--- config.mk ---
export PLATFORM = asap7
export DESIGN_NAME = proto_frame_engine
export DESIGN_NICKNAME = d
export VERILOG_FILES = /design/src/rtl/proto_frame_engine.sv
export SDC_FILE = /design/constraint.sdc
export NUM_CORES = 1
export LEC_CHECK = 0
export BUFFER_PORTS_ARGS = -buffer_cell BUFx3_ASAP7_75t_R
export CORE_MARGIN = 1
export CORE_UTILIZATION = 57
export CORNER = BC
export DETAILED_ROUTE_END_ITERATION = 10
export PLACE_DENSITY = 0.84
export REMOVE_ABC_BUFFERS = 1
export SYNTH_ARGS = -nofsm -noshare
export SYNTH_HDL_FRONTEND = slang
export SYNTH_SLANG_ARGS = --single-unit
--- constraint.sdc ---
# times in ps, capacitances in fF
create_clock -name in_clk -period 330 [get_ports in_clk]
set_clock_uncertainty 10 [all_clocks]
set_input_delay 66 -clock in_clk [delete_from_list [all_inputs] [get_ports in_clk]]
set_output_delay 66 -clock in_clk [all_outputs]
set_load 2 [all_outputs]
--- src/rtl/proto_frame_engine.sv ---
// proto_frame_engine: receives CMD/LEN/payload frames, executes ECHO or SUM, and replies over 4-phase handshakes.
// Define PROTO_FRAME_CHECKSUM_EN to add a trailing XOR CHK word in both directions.
module proto_frame_engine #(
  parameter int DATA_W = 8,
  parameter int MAX_LEN = 16,
  parameter int TIMEOUT_CYC = 1000
) (
  input  logic              in_clk,
  input  logic              in_rst,
  input  logic [DATA_W-1:0] in_data_rx,
  input  logic              in_data_rx_hsk_req,
  output logic              out_data_rx_hsk_ack,
  output logic [DATA_W-1:0] out_data_tx,
  output logic              out_data_tx_hsk_req,
  input  logic              in_data_tx_hsk_ack,
  output logic              out_rx_enable,
  output logic              out_busy,
  output logic              out_frame_err
);
  localparam int AW = (MAX_LEN > 1) ? $clog2(MAX_LEN) : 1;
  localparam int TW = $clog2(TIMEOUT_CYC + 1);
  localparam logic [7:0] MAX_L = 8'(MAX_LEN);
  localparam logic [DATA_W-1:0] ST_OK = '0;
  localparam logic [DATA_W-1:0] ST_BAD_CMD = DATA_W'(1);
  localparam logic [DATA_W-1:0] ST_BAD_LEN = DATA_W'(2);
  localparam logic [DATA_W-1:0] ST_TIMEOUT = DATA_W'(3);
  typedef enum logic [2:0] {
    RX_CMD,
    RX_LEN,
    RX_PAY,
`ifdef PROTO_FRAME_CHECKSUM_EN
    RX_CHK,
`endif
    EXEC,
    TX
  } state_t;
`ifdef PROTO_FRAME_CHECKSUM_EN
  localparam logic [DATA_W-1:0] ST_BAD_CHK = DATA_W'(4);
  localparam state_t PAY_NEXT = RX_CHK;
  localparam logic [8:0] CHK_W = 9'd1;
`else
  localparam state_t PAY_NEXT = EXEC;
  localparam logic [8:0] CHK_W = 9'd0;
`endif
  state_t state_q, state_d;
  logic ack_q, ack_d, tx_req_q, tx_req_d;
  logic [DATA_W-1:0] tx_data_q, tx_data_d, cmd_q, cmd_d, sum_q, sum_d;
  logic [DATA_W-1:0] status_q, status_d, tx_chk_q, tx_chk_d, tx_word;
  logic [7:0] len_q, len_d, cnt_q, cnt_d, rlen_q, rlen_d, rx_len;
  logic [8:0] tx_idx_q, tx_idx_d, tx_total;
  logic [TW-1:0] tmo_q, tmo_d;
  logic [DATA_W-1:0] buf_q [MAX_LEN];
  logic buf_we, rx_mid, accept, tmo_hit, is_echo, is_sum;
  logic [AW-1:0] wr_idx, rd_idx;
  assign rx_mid = state_q != RX_CMD && state_q != EXEC && state_q != TX;
  assign out_rx_enable = (state_q == RX_CMD || rx_mid) && !ack_q;
  assign accept = out_rx_enable && in_data_rx_hsk_req;
  assign tmo_hit = rx_mid && !in_data_rx_hsk_req && !ack_q && tmo_q == TW'(TIMEOUT_CYC - 1);
  assign out_busy = state_q != RX_CMD;
  assign out_data_rx_hsk_ack = ack_q;
  assign out_data_tx = tx_data_q;
  assign out_data_tx_hsk_req = tx_req_q;
  assign is_echo = cmd_q == DATA_W'(1);
  assign is_sum = cmd_q == DATA_W'(2);
  assign rx_len = 8'(in_data_rx);
  assign wr_idx = AW'(cnt_q);
  assign rd_idx = AW'(tx_idx_q - 9'd3);
  assign tx_total = 9'd3 + 9'(rlen_q) + CHK_W;
  // Response layout: CMD, STATUS, RLEN, data..., then CHK slot when enabled.
  assign tx_word = tx_idx_q == 9'd0 ? cmd_q :
                   tx_idx_q == 9'd1 ? status_q :
                   tx_idx_q == 9'd2 ? DATA_W'(rlen_q) :
                   tx_idx_q < 9'd3 + 9'(rlen_q) ? (is_echo ? buf_q[rd_idx] : sum_q) : tx_chk_q;
`ifdef PROTO_FRAME_CHECKSUM_EN
  logic [DATA_W-1:0] rx_chk_q, rx_chk_d;
  always_comb rx_chk_d = !accept ? rx_chk_q : state_q == RX_CMD ? in_data_rx : rx_chk_q ^ in_data_rx;
  always_ff @(posedge in_clk) rx_chk_q <= in_rst ? '0 : rx_chk_d;
`endif
  always_comb begin
    state_d = state_q;
    ack_d = ack_q ? in_data_rx_hsk_req : accept;
    tx_req_d = tx_req_q;
    tx_data_d = tx_data_q;
    cmd_d = cmd_q;
    len_d = len_q;
    cnt_d = cnt_q;
    sum_d = sum_q;
    status_d = status_q;
    rlen_d = rlen_q;
    tx_idx_d = tx_idx_q;
    tx_chk_d = tx_chk_q;
    buf_we = 1'b0;
    out_frame_err = 1'b0;
    tmo_d = (accept || !rx_mid) ? '0 : (!in_data_rx_hsk_req && !ack_q) ? tmo_q + TW'(1) : tmo_q;
    case (state_q)
      RX_CMD: if (accept) begin
        cmd_d = in_data_rx;
        sum_d = '0;
        cnt_d = '0;
        status_d = ST_OK;
        state_d = RX_LEN;
      end
      RX_LEN: if (accept) begin
        len_d = rx_len;
        status_d = rx_len > MAX_L ? ST_BAD_LEN : status_q;
        state_d = rx_len == 8'd0 ? PAY_NEXT : RX_PAY;
      end
      RX_PAY: if (accept) begin
        buf_we = len_q <= MAX_L;
        sum_d = sum_q + in_data_rx;
        cnt_d = cnt_q + 8'd1;
        state_d = cnt_q + 8'd1 == len_q ? PAY_NEXT : RX_PAY;
      end
`ifdef PROTO_FRAME_CHECKSUM_EN
      RX_CHK: if (accept) begin
        status_d = (status_q == ST_OK && in_data_rx != rx_chk_q) ? ST_BAD_CHK : status_q;
        state_d = EXEC;
      end
`endif
      EXEC: begin
        status_d = (status_q == ST_OK && !is_echo && !is_sum) ? ST_BAD_CMD : status_q;
        rlen_d = status_d != ST_OK ? 8'd0 : is_echo ? len_q : 8'd1;
        tx_idx_d = '0;
        tx_chk_d = '0;
        state_d = TX;
      end
      TX: begin
        if (tx_req_q && in_data_tx_hsk_ack) begin
          tx_req_d = 1'b0;
          tx_idx_d = tx_idx_q + 9'd1;
          tx_chk_d = tx_chk_q ^ tx_data_q;
        end else if (!tx_req_q && !in_data_tx_hsk_ack) begin
          if (tx_idx_q == tx_total) begin
            state_d = RX_CMD;
            out_frame_err = status_q != ST_OK;
          end else begin
            tx_req_d = 1'b1;
            tx_data_d = tx_word;
          end
        end
      end
      default: state_d = RX_CMD;
    endcase
    if (tmo_hit) begin
      status_d = ST_TIMEOUT;
      state_d = EXEC;
    end
  end
  always_ff @(posedge in_clk) begin
    if (in_rst) begin
      state_q <= RX_CMD;
      ack_q <= 1'b0;
      tx_req_q <= 1'b0;
      tx_data_q <= '0;
      cmd_q <= '0;
      len_q <= '0;
      cnt_q <= '0;
      sum_q <= '0;
      status_q <= ST_OK;
      rlen_q <= '0;
      tx_idx_q <= '0;
      tx_chk_q <= '0;
      tmo_q <= '0;
    end else begin
      state_q <= state_d;
      ack_q <= ack_d;
      tx_req_q <= tx_req_d;
      tx_data_q <= tx_data_d;
      cmd_q <= cmd_d;
      len_q <= len_d;
      cnt_q <= cnt_d;
      sum_q <= sum_d;
      status_q <= status_d;
      rlen_q <= rlen_d;
      tx_idx_q <= tx_idx_d;
      tx_chk_q <= tx_chk_d;
      tmo_q <= tmo_d;
    end
  end
  always_ff @(posedge in_clk) begin
    if (buf_we) buf_q[wr_idx] <= in_data_rx;
  end
endmodule

Word-level counts from Yosys, hierarchy flattened
Memories as Yosys holds them, arrays and structs flattened.
Cells that the tools add are included.
{"block": "word_totals", "reg_bits": 88, "ramBits": 128, "in_bits": 12, "output_inout_bits": 13, "elab_cells": 145, "n_memories": 1}
{"block": "op_classes", "add_sub_neg": 6, "n_lt_le_gt_ge": 3, "n_eq_ne": 29, "n_mux": 43, "bitwise_logic": 3, "n_reduce_logical": 45}
{"memory": "buf_q", "depth": 16, "word_bits": 8, "rd": 1, "rd_ports_with_merged_regs": 0, "write_ports": 1, "line_no": "52", "rtl": "logic [DATA_W-1:0] buf_q [MAX_LEN];"}
{"operator": "two-way mux 8 bit", "count": 14}
{"operator": "case mux 8 bit (2 select lines)", "count": 3}
{"operator": "!= test 3 bit, second input constant", "count": 8}
{"operator": "case mux 8 bit (3 select lines)", "count": 1}
{"operator": "two-way mux 3 bit", "count": 6}
{"operator": "!= test 2 bit, second input constant", "count": 9}
{"operator": "case mux 9 bit (2 select lines)", "count": 1}
{"operator": "logical NOT 8 bit", "count": 2}
{"operator": "nonzero test 8 bit", "count": 2}
{"operator": "case mux 3 bit (5 select lines)", "count": 1}
{"operator": "two-way mux 1 bit", "count": 14}
{"operator": "logical AND 1 bit", "count": 12}
{"operator": "AND reduction 4 bit", "count": 3}
{"operator": "AND reduction 6 bit", "count": 2}
{"operator": "adder 10 x 1 -> 10 bit, second input constant", "count": 1}
{"operator": "equality test 10 bit, second input constant", "count": 1}
{"operator": "adder 2 x 8 -> 9 bit, first input constant", "count": 1}
{"operator": "adder 9 x 1 -> 9 bit, second input constant", "count": 1}
{"operator": "equality test 9 x 1 -> 1 bit, second input constant", "count": 1}
{"operator": "equality test 9 x 2 -> 1 bit, second input constant", "count": 1}
{"operator": "equality test 9 bit", "count": 1}
{"operator": "logical NOT 9 bit", "count": 1}
{"operator": "< comparator 9 bit", "count": 1}
{"operator": "two-way mux 9 bit", "count": 1}
{"operator": "other kinds (24)", "count": 41}

Longest topological paths before layout
Gate-level depths: netlist of run 1.
{"block": "depth", "ltp_word": 10, "mapped_depth": 15, "depth_no_buf": 15}

Worst setup path before layout of run 1
Ideal clock, no wire load.
{"block": "synth_path", "kind": "input port to flip-flop", "start": "input port in_data_rx[1]", "end": "register sum_q[7]", "setup_time_ps": 15.1, "arrival_time_ps": 308.6, "required_time_ps": 304.9, "path_slack_ps": -3.6, "path_stages": 15, "path_buffers": 1, "cell_sequence": "BUFx2 -> INVx1 -> MAJx2 -> AO21x1 -> OAI21x1 -> FAx1 -> INVx1 -> FAx1 -> INVx1 -> FAx1 -> FAx1 -> XOR2x2 -> OA21x2 -> NOR2x1 -> OA21x2"}
{"block": "synth_between", "elab_chain_len": 3}
{"element": "start: declaration", "line_no": "10", "rtl": "input logic [DATA_W-1:0] in_data_rx,"}
{"element": "adder 8 bit", "line_no": "110", "rtl": "sum_d = sum_q + in_data_rx;"}
{"element": "two-way mux 8 bit", "line_no": "108", "rtl": "RX_PAY: if (accept) begin"}
{"element": "case mux 8 bit (2 select lines)", "line_no": "95", "rtl": "case (state_q)"}
{"element": "end signal: assignment", "line_no": "172", "rtl": "sum_q <= sum_d;"}
{"element": "end: declaration", "line_no": "47", "rtl": "logic [DATA_W-1:0] tx_data_q, tx_data_d, cmd_q, cmd_d, sum_q, sum_d;"}
Every way passes these cells. The select of a mux whose other input is x is not followed.
A chain may end at the register's enable or synchronous reset.

Final worst setup path of run 1
{"block": "layout_path", "start": "register rlen_q[1]", "end": "output port out_frame_err"}
{"block": "layout_between", "elab_chain_len": 6}
{"element": "start: declaration", "line_no": "49", "rtl": "logic [7:0] len_q, len_d, cnt_q, cnt_d, rlen_q, rlen_d, rx_len;"}
{"element": "start signal: assignment", "line_no": "174", "rtl": "rlen_q <= rlen_d;"}
{"element": "adder 2 x 8 -> 9 bit", "line_no": "68", "rtl": "assign tx_total = 9'd3 + 9'(rlen_q) + CHK_W;"}
{"element": "equality test 9 bit", "line_no": "133", "rtl": "if (tx_idx_q == tx_total) begin"}
{"element": "two-way mux 1 bit", "line_no": "133"}
{"element": "two-way mux 1 bit", "line_no": "132", "rtl": "end else if (!tx_req_q && !in_data_tx_hsk_ack) begin"}
{"element": "two-way mux 1 bit", "line_no": "128", "rtl": "if (tx_req_q && in_data_tx_hsk_ack) begin"}
{"element": "two-way mux 1 bit", "line_no": "95"}
{"element": "end: declaration", "line_no": "18", "rtl": "output logic out_frame_err"}
Every way passes these cells.

==> impl_metrics.ini, run 1 <==
[power_and_ir_drop]
power-per-cell-area_nw_per_um2 = 11900
total_leakage_power_nw = 126
power.total_w = 0.00208
vdd_drop_max_mv = 3.87

[worst_hold_path]
hp-start = in_data_rx_hsk_req
hold_depth = 3
hp-class = in2reg
hold_end = out_data_rx_hsk_ack$_SDFF_PP0_

[logic_synthesis]
syn_area_sq_um = 166
yosysTopAreaCellShare_pct = 37.9
ys_ff_latch = 216
synth_area_leaders = DFFHQNx1 (38%), NAND2x1 (11%), OA21x2 (8.8%)
syn_area_per_cell_sq_um = 0.126
async_flop_share_pct = 0
synth.yosys.seq_area_share_pct = 37.9
ys_types = 40
syn_inst = 1319
synth_warnings = 1
ys.flop_type = DFFHQNx1
yosys.area.top_type = DFFHQNx1

[cts]
clkTransAtPathRegs_ps = 12
insertion_delay_ps = 75
cts-buffers-inserted = 26
cts_tree = done
ctsHtreeMaxLevel = 1
clockRootBuffer = BUFx4
cts_max_path_buffers = 3
cts.sinks = 216

[timing]
hold_viol_final = 0
rsz0062_at_grt = yes
post-route-period-util_pct = 106
layout_setup_ws_ps = -19.4
slew_headroom_pct = 59.5
fmax_mhz = 2860
fin_tns_setup_ps = -19.4
setup_viol = 1
finalMaxSlewViolations = 0
tightest_slew_ps = 129
layout_min_cycle_time_ps = 349

[die]
dieArea_sq_um = 364
core_sq_um = 285
dieHeight_um = 19.1
num_io_pins = 25
die_x_um = 19.1
rows = 62
start_util_pct = 58.3

[placed_design]
dp_cells = 1398
place.gp.congestion = 0.600
io_buffers = 24
dpl.hpwl_um = 2260
placed_cell_area_sq_um = 167

[route]
detail_route.first_pass.iterations = 4
wl_um = 3340
drt-initial-drc-count = 390
drtAntennaViolNets = 0
avgRoutedWirePerCell_um = 2.29
dr_total_vias = 11600
post-route-drc-count = 0
vias_per_cell = 7.97

[finish]
final_common_cell = DFFHQNx1
drive_above_1_share_pct = 32.3
fin_cells = 1460
final_area_sq_um = 175
fin_nets = 1336
fillCellCount = 1404
layout_common_cells = DFFHQNx1 (211), NAND2x1 (207), OA21x2 (144)
antennaDiodeCount = 0
area_growth_pct = 5.34

[setup_path]
arrival_ps = 273
reg2reg_depth = 10
r2r_end = out_data_tx[1]$_SDFFE_PP0P_
cp-start-kind = register
rr_startpoint = rlen_q[1]$_SDFFE_PP0P_
r2r_setup_slack_ps = 23
crit_path_end_kind = output port
criticalPathCategory = reg2out
worstPathRequired_ps = 254
startpoint = rlen_q[1]$_SDFFE_PP0P_
cp_max_fo = 5

[global_routing]
grt_max_degree = 44
overflow = 0
grt_pass1_wl_um = 5230
grtUsageTotal_pct = 11.0
first_global_vias = 10400

[run_status]
status = complete, but fails checks
violations = setup timing

[job]
maxCapViolCount = 0
==> synth_stat cells, types with 2 or more instances <==
cell type and n:
OR4x1 31, XNOR2x2 14, AND5x1 8, BUFx2 81
AO22x1 2, NOR2x1 30, XOR2x2 13, NAND2x1 207
OR5x1 2, BUFx3 21, AND4x1 22, NOR3x1 2
BUFx6f 4, OA21x2 144, AO32x1 11, AO21x1 83
AOI21x1 25, OAI21x1 18, AND3x2 2, BUFx4f 2
AND2x2 50, INVx1 97, AO211x2 4, NAND3x1 2
OAI22x1 10, AOI211x1 2, OA211x2 55, OR2x2 13
AOI22x1 8, AND3x1 62, DFFHQNx1 216, FAx1 5
OR3x1 66
==> routing by layer <==
layer	vias to the layer above	GRT usage, %	part of all wire, %	wire, um
M2	6379	26.6	37	1250
M5	2	1.65	1.9	63
M1	4507	-	-	-
M7	-	0	0.060	2
M6	2	0	0	0
M4	55	2.10	11	374
M3	691	22.7	49	1650
==> worst max-delay path, stage by stage, from the launching register on <==
cell      delay (ps)
DFFHQNx1          48
AOI211x1          33
AO22x1            28
AO32x1            27
OR2x2             20
NOR3x1            10
AND3x1            20
BUFx3             14
==> what timing repair did <==
action | in CTS | in global routing
endpoints found under the hold margin | 2 | 2
setup endpoints to repair | 1 | 1
cloned | 0 | 0
setup buffers | 14 | 1
hold buffers | 1 | 1
pin swaps | 8 | 6
resized for setup | 7 | 0
==> sequential cells by signal, summed over array words and instances (netlist names) <==
| name | flops |
|---|---|
| buf_q | 128 |
| tmo_q | 10 |
| tx_idx_q | 9 |
| cmd_q | 8 |
| cnt_q | 8 |
| len_q | 8 |
| out_data_tx | 8 |
| rlen_q | 8 |
| status_q | 8 |
| sum_q | 8 |
| tx_chk_q | 8 |
| state_q | 3 |
| out_data_rx_hsk_ack | 1 |
| out_data_tx_hsk_req | 1 |
==> cell families (layout without fill, tap and decap cells) <==
family	Yosys count	after routing	synth area share, %
adder cells (fa/ha/maj)	6	6	0.694
flip-flops	216	216	37.9
buffers and inverters	206	223	7.74
AO/OA/AOI/OAI	365	365	23.7
XOR/XNOR	27	27	2.61
AND/OR/NAND/NOR	499	499	27.4
==> how the worst max path moves through the flow <==
stage / to / cells after the start
floorplan: out_data_tx[5]$_SDFFE_PP0P_ / 8
CTS: out_frame_err / 7
global route: out_frame_err / 7
finish: out_frame_err / 7
detailed placement: sum_q[7]$_SDFFE_PP0P_ / 15
global placement: sum_q[7]$_SDFFE_PP0P_ / 15
==> report_power, final <==
part / internal (W) / switching, W / total, W / leakage, nW
Clock: 0.000477 / 0.000355 / 0.000832 / 5.38
Sequential: 0.00104 / 0.0000173 / 0.00106 / 31.4
Combinational: 0.0000952 / 0.0000940 / 0.000189 / 89.4
Total: 0.00161 / 0.000466 / 0.00208 / 126
==> per-stage QoR <==
| step | worst slack (ps) | util [%] | hold slack (ps) |
|---|---|---|---|
| 2_1_floorplan | -286 | - | 26.5 |
| 3_3_place_gp | 7.57 | 58.6 | 27.5 |
| 3_5_place_dp | 4.18 | 58.6 | 28.5 |
| 4_1_cts | -19.9 | 61.4 | 0.891 |
| 5_1_grt | -30.1 | 61.4 | 1.29 |
| 6_report | -19.4 | 61.4 | 7.13 |
==> final cells by class <==
cell class | instances | area, sq um | area share [%]
Timing Repair Buffer | 80 | 7.26 | 4.15
Clock buffer | 44 | 6.39 | 3.65
Inverter | 98 | 4.32 | 2.47
Multi-Input combinational cell | 897 | 90.2 | 51.6
Tap cell | 124 | 3.62 | 2.07
Sequential cell | 216 | 63.1 | 36.0
Clock inverter | 1 | 0.0729 | 0.0417
Power figures use the tool's default switching activity.
==> run 2, diff against run 1 <==
Settings changed: ABC_CLOCK_PERIOD_IN_PS set to 450, PLACE_DENSITY 0.84 to 0.81.
Clock period 330 ps to 450 ps, I/O delays scaled along.
==> run 2 against run 1 <==
Against the previous run: the run now ends clean; sequential power down 27%; critical path type unchanged; critical path depth stayed put; clock power fell by 31%; design area is 2.8% lower; first-iteration DRC count is 17% lower; count of clock-buffer cells in the layout is 2 lower; combinational power down 30%; sequential share of layout area rose by 1.0 points; register-to-register slack better by 57 ps; critical endpoint unchanged; utilization decreased by 1.7 points; global-route usage is 0.40 points lower; largest cell class unchanged.
==> impl_metrics.ini, run 2 (synthesized netlist as in run 1, its figures left out) <==
[global_routing]
grt_pass1_wl_um = 5050
first_global_vias = 10100
grtUsageTotal_pct = 10.6
grt_max_degree = 75
overflow = 0

[setup_path]
criticalPathCategory = reg2out
crit_buf_inv = 1
crit_path_frequent_cell = AND3x1
cp_cell_sequence = XOR2x2, OR3x1, AND3x1, OR5x1, NOR3x1, AND3x1, BUFx3
crit_path_max_incr_delay_ps = 84
crit_path_end_kind = output port
arrival_ps = 321
reg2reg_depth = 8
cp_max_fo = 35
path_delay_family = simple AND/OR/NAND/NOR gates
critPathSlowestCell = DFFHQNx2
cp-start-kind = register
cp.depth = 7
worstPathRequired_ps = 350

[cts]
cts.sinks = 216
cts-hold-fix-buffers = 0
cts-buffers-inserted = 25
ctsHtreeMaxLevel = 1
cts_tree = done
clkTransAtPathRegs_ps = 12
cts_max_path_buffers = 3
post-cts-setup-buffer-count = 0
post_cts_resized = 0
clockRootBuffer = BUFx4
insertion_delay_ps = 74

[route]
post-route-drc-count = 0
drtAntennaViolNets = 0
m3_length_um = 1580
wl_um = 3220
drt-initial-drc-count = 323
avgRoutedWirePerCell_um = 2.28
detail_route.first_pass.iterations = 4
wl_m4_um = 324
dr_total_vias = 11400
vias_per_cell = 8.06
wl_m2_um = 1260

[placed_design]
place_ws_ps = 69.0
place.gp.congestion = 0.585
io_buffers = 24
placed_cell_area_sq_um = 164
dpl.hpwl_um = 2120

[timing]
layout_setup_ws_ps = 29.0
layout_min_cycle_time_ps = 421
hold_viol_final = 0
slew_headroom_pct = 60.7
tightest_slew_ps = 126
rsz0062_at_grt = no
hold-worst-slack_ps = 18.4
post-route-period-util_pct = 93.5
finalMaxSlewViolations = 0
setup_viol = 0
fmax_mhz = 2380

[finish]
top_register = buf_q
drive_above_1_share_pct = 29.4
antennaDiodeCount = 0
fin_nets = 1288
layout_common_cells = DFFHQNx1 (215), NAND2x1 (207), OA21x2 (144)
largest_registers = buf_q (128), tmo_q (10), tx_idx_q (9)
final_area_sq_um = 170
fillCellCount = 1412
final_common_cell = DFFHQNx1
area_growth_pct = 2.41
largest_reg_flops = 128

[worst_hold_path]
hp-class = in2reg
hold_depth = 2

[die]
core_sq_um = 285
die_x_um = 19.1
dieArea_sq_um = 364
rows = 62
start_util_pct = 58.3
dieHeight_um = 19.1
num_io_pins = 25

[power_and_ir_drop]
total_leakage_power_nw = 119
vdd_drop_max_mv = 2.94
power-per-cell-area_nw_per_um2 = 8720

[run_status]
status = finished clean

[job]
maxCapViolCount = 0
## run 2: changes by cell type in the layout (fill, tap and decap cells not counted), sizes merged
cell,delta
BUF,-49
## run 2: metal layers
| metal | global-route usage, % | up-vias | share of wire (%) |
|---|---|---|---|
| M4 | 2.15 | 59 | 10 |
| M7 | 0 | - | 0 |
| M3 | 21.9 | 624 | 49 |
| M5 | 1.36 | 0 | 1.8 |
| M6 | 0 | 0 | 0 |
| M2 | 25.7 | 6283 | 39 |
| M1 | - | 4409 | - |
## run 2: cell type report
type                            instances  area, sq um  share of cell area, %
Multi-Input combinational cell        897         90.2                   53.1
Clock inverter                          1        0.117                 0.0686
Clock buffer                           42         5.86                   3.45
Timing Repair Buffer                   33         2.95                   1.73
Inverter                               98         4.30                   2.53
Tap cell                              124         3.62                   2.13
Sequential cell                       216         63.0                   37.0
## run 2: path summary, 6_finish.rpt
kind                                                from                        endpoint  slack [ps]
worst max register to register   state_q[1]$_SDFFE_PP0P_          buf_q[12][4]$_DFFE_PP_          80
worst min register to register     buf_q[9][5]$_DFFE_PP_           buf_q[9][5]$_DFFE_PP_          28
worst min-delay path                  in_data_rx_hsk_req  out_data_rx_hsk_ack$_SDFF_PP0_          18
worst max-delay path            tx_idx_q[1]$_SDFFE_PP0P_                   out_frame_err          29
## run 2: worst register-to-register path: cells and delay by family (launching register included)
family          cells  stage delay (ps)
flops               1               56
compound gates      1               18
buf+inv             1               17
simple gates        6              259
## run 2: power breakdown
| part | switching, W | internal [W] |
|---|---|---|
| sequential | 0.0000135 | 0.000761 |
| clock | 0.000259 | 0.000317 |
| combinational | 0.0000664 | 0.0000658 |
## run 2: stage by stage
step | total power (W) | util [%] | TNS (ps) | instances
after floorplan | 0.000902 | - | -1892 | 1211
after global placement | 0.000929 | 57.6 | 0 | 1368
after detailed placement | 0.000930 | 57.6 | 0 | 1368
after CTS | 0.00148 | 59.7 | 0 | 1411
after global routing | 0.00151 | 59.7 | 0 | 1411
final | 0.00148 | 59.7 | 0 | 1411
==> run 3, diff against run 2 <==
Settings changed: ABC_CLOCK_PERIOD_IN_PS 450 to 400.
Clock period 450 ps to 400 ps, I/O delays scaled along.
==> run 3 against run 2 <==
Against the previous run: die area is the same; largest power group unchanged; sequential share of layout area shrank 0.12 points; design area grew 0.42%; final cell count grew 0.57%.
==> impl_metrics.ini, run 3 (synthesized netlist as in run 1, its figures left out) <==
[placed_design]
place_ws_ps = 50.3
placed_cell_area_sq_um = 164
dpl.hpwl_um = 2160
place.gp.congestion = 0.598
io_buffers = 24

[cts]
cts_tree = done
clkTransAtPathRegs_ps = 12
cts-hold-fix-buffers = 0
cts.sinks = 216
clockRootBuffer = BUFx4
insertion_delay_ps = 74
ctsHtreeMaxLevel = 1
cts-buffers-inserted = 25
cts_max_path_buffers = 3

[power_and_ir_drop]
pwr-share-clk_pct = 37.9
vdd_drop_max_mv = 3.15
power.switching_w = 0.000375
total_leakage_power_nw = 121
power-per-cell-area_nw_per_um2 = 9650
p_sw_share_pct = 22.8
pwr-share-comb_pct = 9.1
p_seq_share_pct = 52.9
p_int_w = 0.00127

[finish]
drive_above_1_share_pct = 30.0
largest_reg_flops = 128
largest_registers = buf_q (128), tmo_q (10), tx_idx_q (9)
antennaDiodeCount = 0
final_area_sq_um = 171
fin_util_pct = 60.0
fillCellCount = 1398
layout_common_cells = DFFHQNx1 (212), NAND2x1 (207), OA21x2 (144)
fin_nets = 1300
area_growth_pct = 2.84
final_common_cell = DFFHQNx1
multiInputGateArea_sq_um = 90.2
top_register = buf_q
regArea_sq_um = 63.1

[setup_path]
worstPathRequired_ps = 310
crit_path_max_incr_delay_ps = 73
critPathSlowestCell = DFFHQNx3
cp-start-kind = register
arrival_ps = 302
criticalPathCategory = reg2out
crit_path_end_kind = output port
crit_path_frequent_cell = AND3x1
cp_cell_sequence = XOR2x2, OR3x1, AND3x1, OR5x1, NOR3x1, AND3x1, BUFx3
cp_max_fo = 24
r2r_setup_slack_ps = 77

[die]
num_io_pins = 25
core_sq_um = 285
die_x_um = 19.1
rows = 62
dieHeight_um = 19.1
dieArea_sq_um = 364
start_util_pct = 58.3

[timing]
layout_min_cycle_time_ps = 392
setup_viol = 0
layout_setup_ws_ps = 7.60
finalMaxSlewViolations = 0
post-route-period-util_pct = 98.1
tightest_slew_ps = 128
slew_headroom_pct = 60.1
fmax_mhz = 2550
hold_viol_final = 0

[route]
wl_m2_um = 1280
m3_length_um = 1600
detail_route.first_pass.iterations = 4
avgRoutedWirePerCell_um = 2.30
drt-initial-drc-count = 321
wl_um = 3270
vias_per_cell = 8.05
drtAntennaViolNets = 0
dr_total_vias = 11400
post-route-drc-count = 0
wl_m4_um = 318

[run_status]
status = finished clean

[global_routing]
grt_pass1_wl_um = 5090
grtUsageTotal_pct = 10.7
grt_max_degree = 54
first_global_vias = 10000
overflow = 0

[worst_hold_path]
hp-class = in2reg

[job]
maxCapViolCount = 0
==> run 3: critical path: cells and delay by family, from the launching register on <==
kind                   cells  cell delay, ps
AND/OR/NAND/NOR            5             108
flip-flops                 1              73
XOR/XNOR                   1              32
buffers and inverters      1              14
==> run 3: repair_timing <==
action | CTS | global route
endpoints found under the setup margin | 1 | 1
resized for setup | 1 | 3
setup buffers | 0 | 8
==> run 3: cell type report <==
cell class	count	share of cell area [%]
Tap cell	124	2.12
Clock inverter	1	0.0683
Timing Repair Buffer	45	2.34
Clock buffer	38	3.20
Inverter	98	2.52
Multi-Input combinational cell	897	52.8
Sequential cell	216	36.9
==> run 3: worst paths after layout <==
| kind | start | end | cells after the start |
|---|---|---|---|
| worst max-delay path | tx_idx_q[1]$_SDFFE_PP0P_ | out_frame_err | 7 |
| worst min-delay path | in_data_rx_hsk_req | out_data_rx_hsk_ack$_SDFF_PP0_ | 2 |
| worst max register to register | tx_idx_q[0]$_SDFFE_PP0P_ | out_data_tx[7]$_SDFFE_PP0P_ | 9 |
| worst min register to register | buf_q[9][5]$_DFFE_PP_ | buf_q[9][5]$_DFFE_PP_ | 1 |
==> run 3: metrics by stage <==
| step | setup TNS, ps | hold slack, ps | power, W | std cells |
|---|---|---|---|---|
| finish | 0 | 9.88 | 0.00165 | 1419 |
| global route | -0.919 | 5.12 | 0.00168 | 1419 |
| CTS | 0 | 7.46 | 0.00165 | 1411 |
| detailed placement | 0 | 27.9 | 0.00105 | 1372 |
| global placement | 0 | 27.5 | 0.00105 | 1372 |
| floorplan | -2575 | 26.5 | 0.00101 | 1211 |
==> run 3: metal layers <==
metal,vias up,global-route usage [%],share of wire (%)
M6,0,0,0
M2,6286,26.4,39
M7,-,0,0
M4,59,1.48,9.7
M5,0,1.75,2.0
M1,4429,-,-
M3,647,21.9,49
==> run 3: power by group through the flow <==
stage	Combinational, W	Clock [W]	Sequential (W)
3_3_place_gp	0.000147	0	0.000898
4_1_cts	0.000150	0.000626	0.000872
3_5_place_dp	0.000149	0	0.000899
5_1_grt	0.000156	0.000653	0.000872
6_report	0.000150	0.000625	0.000872
2_1_floorplan	0.000118	0	0.000897
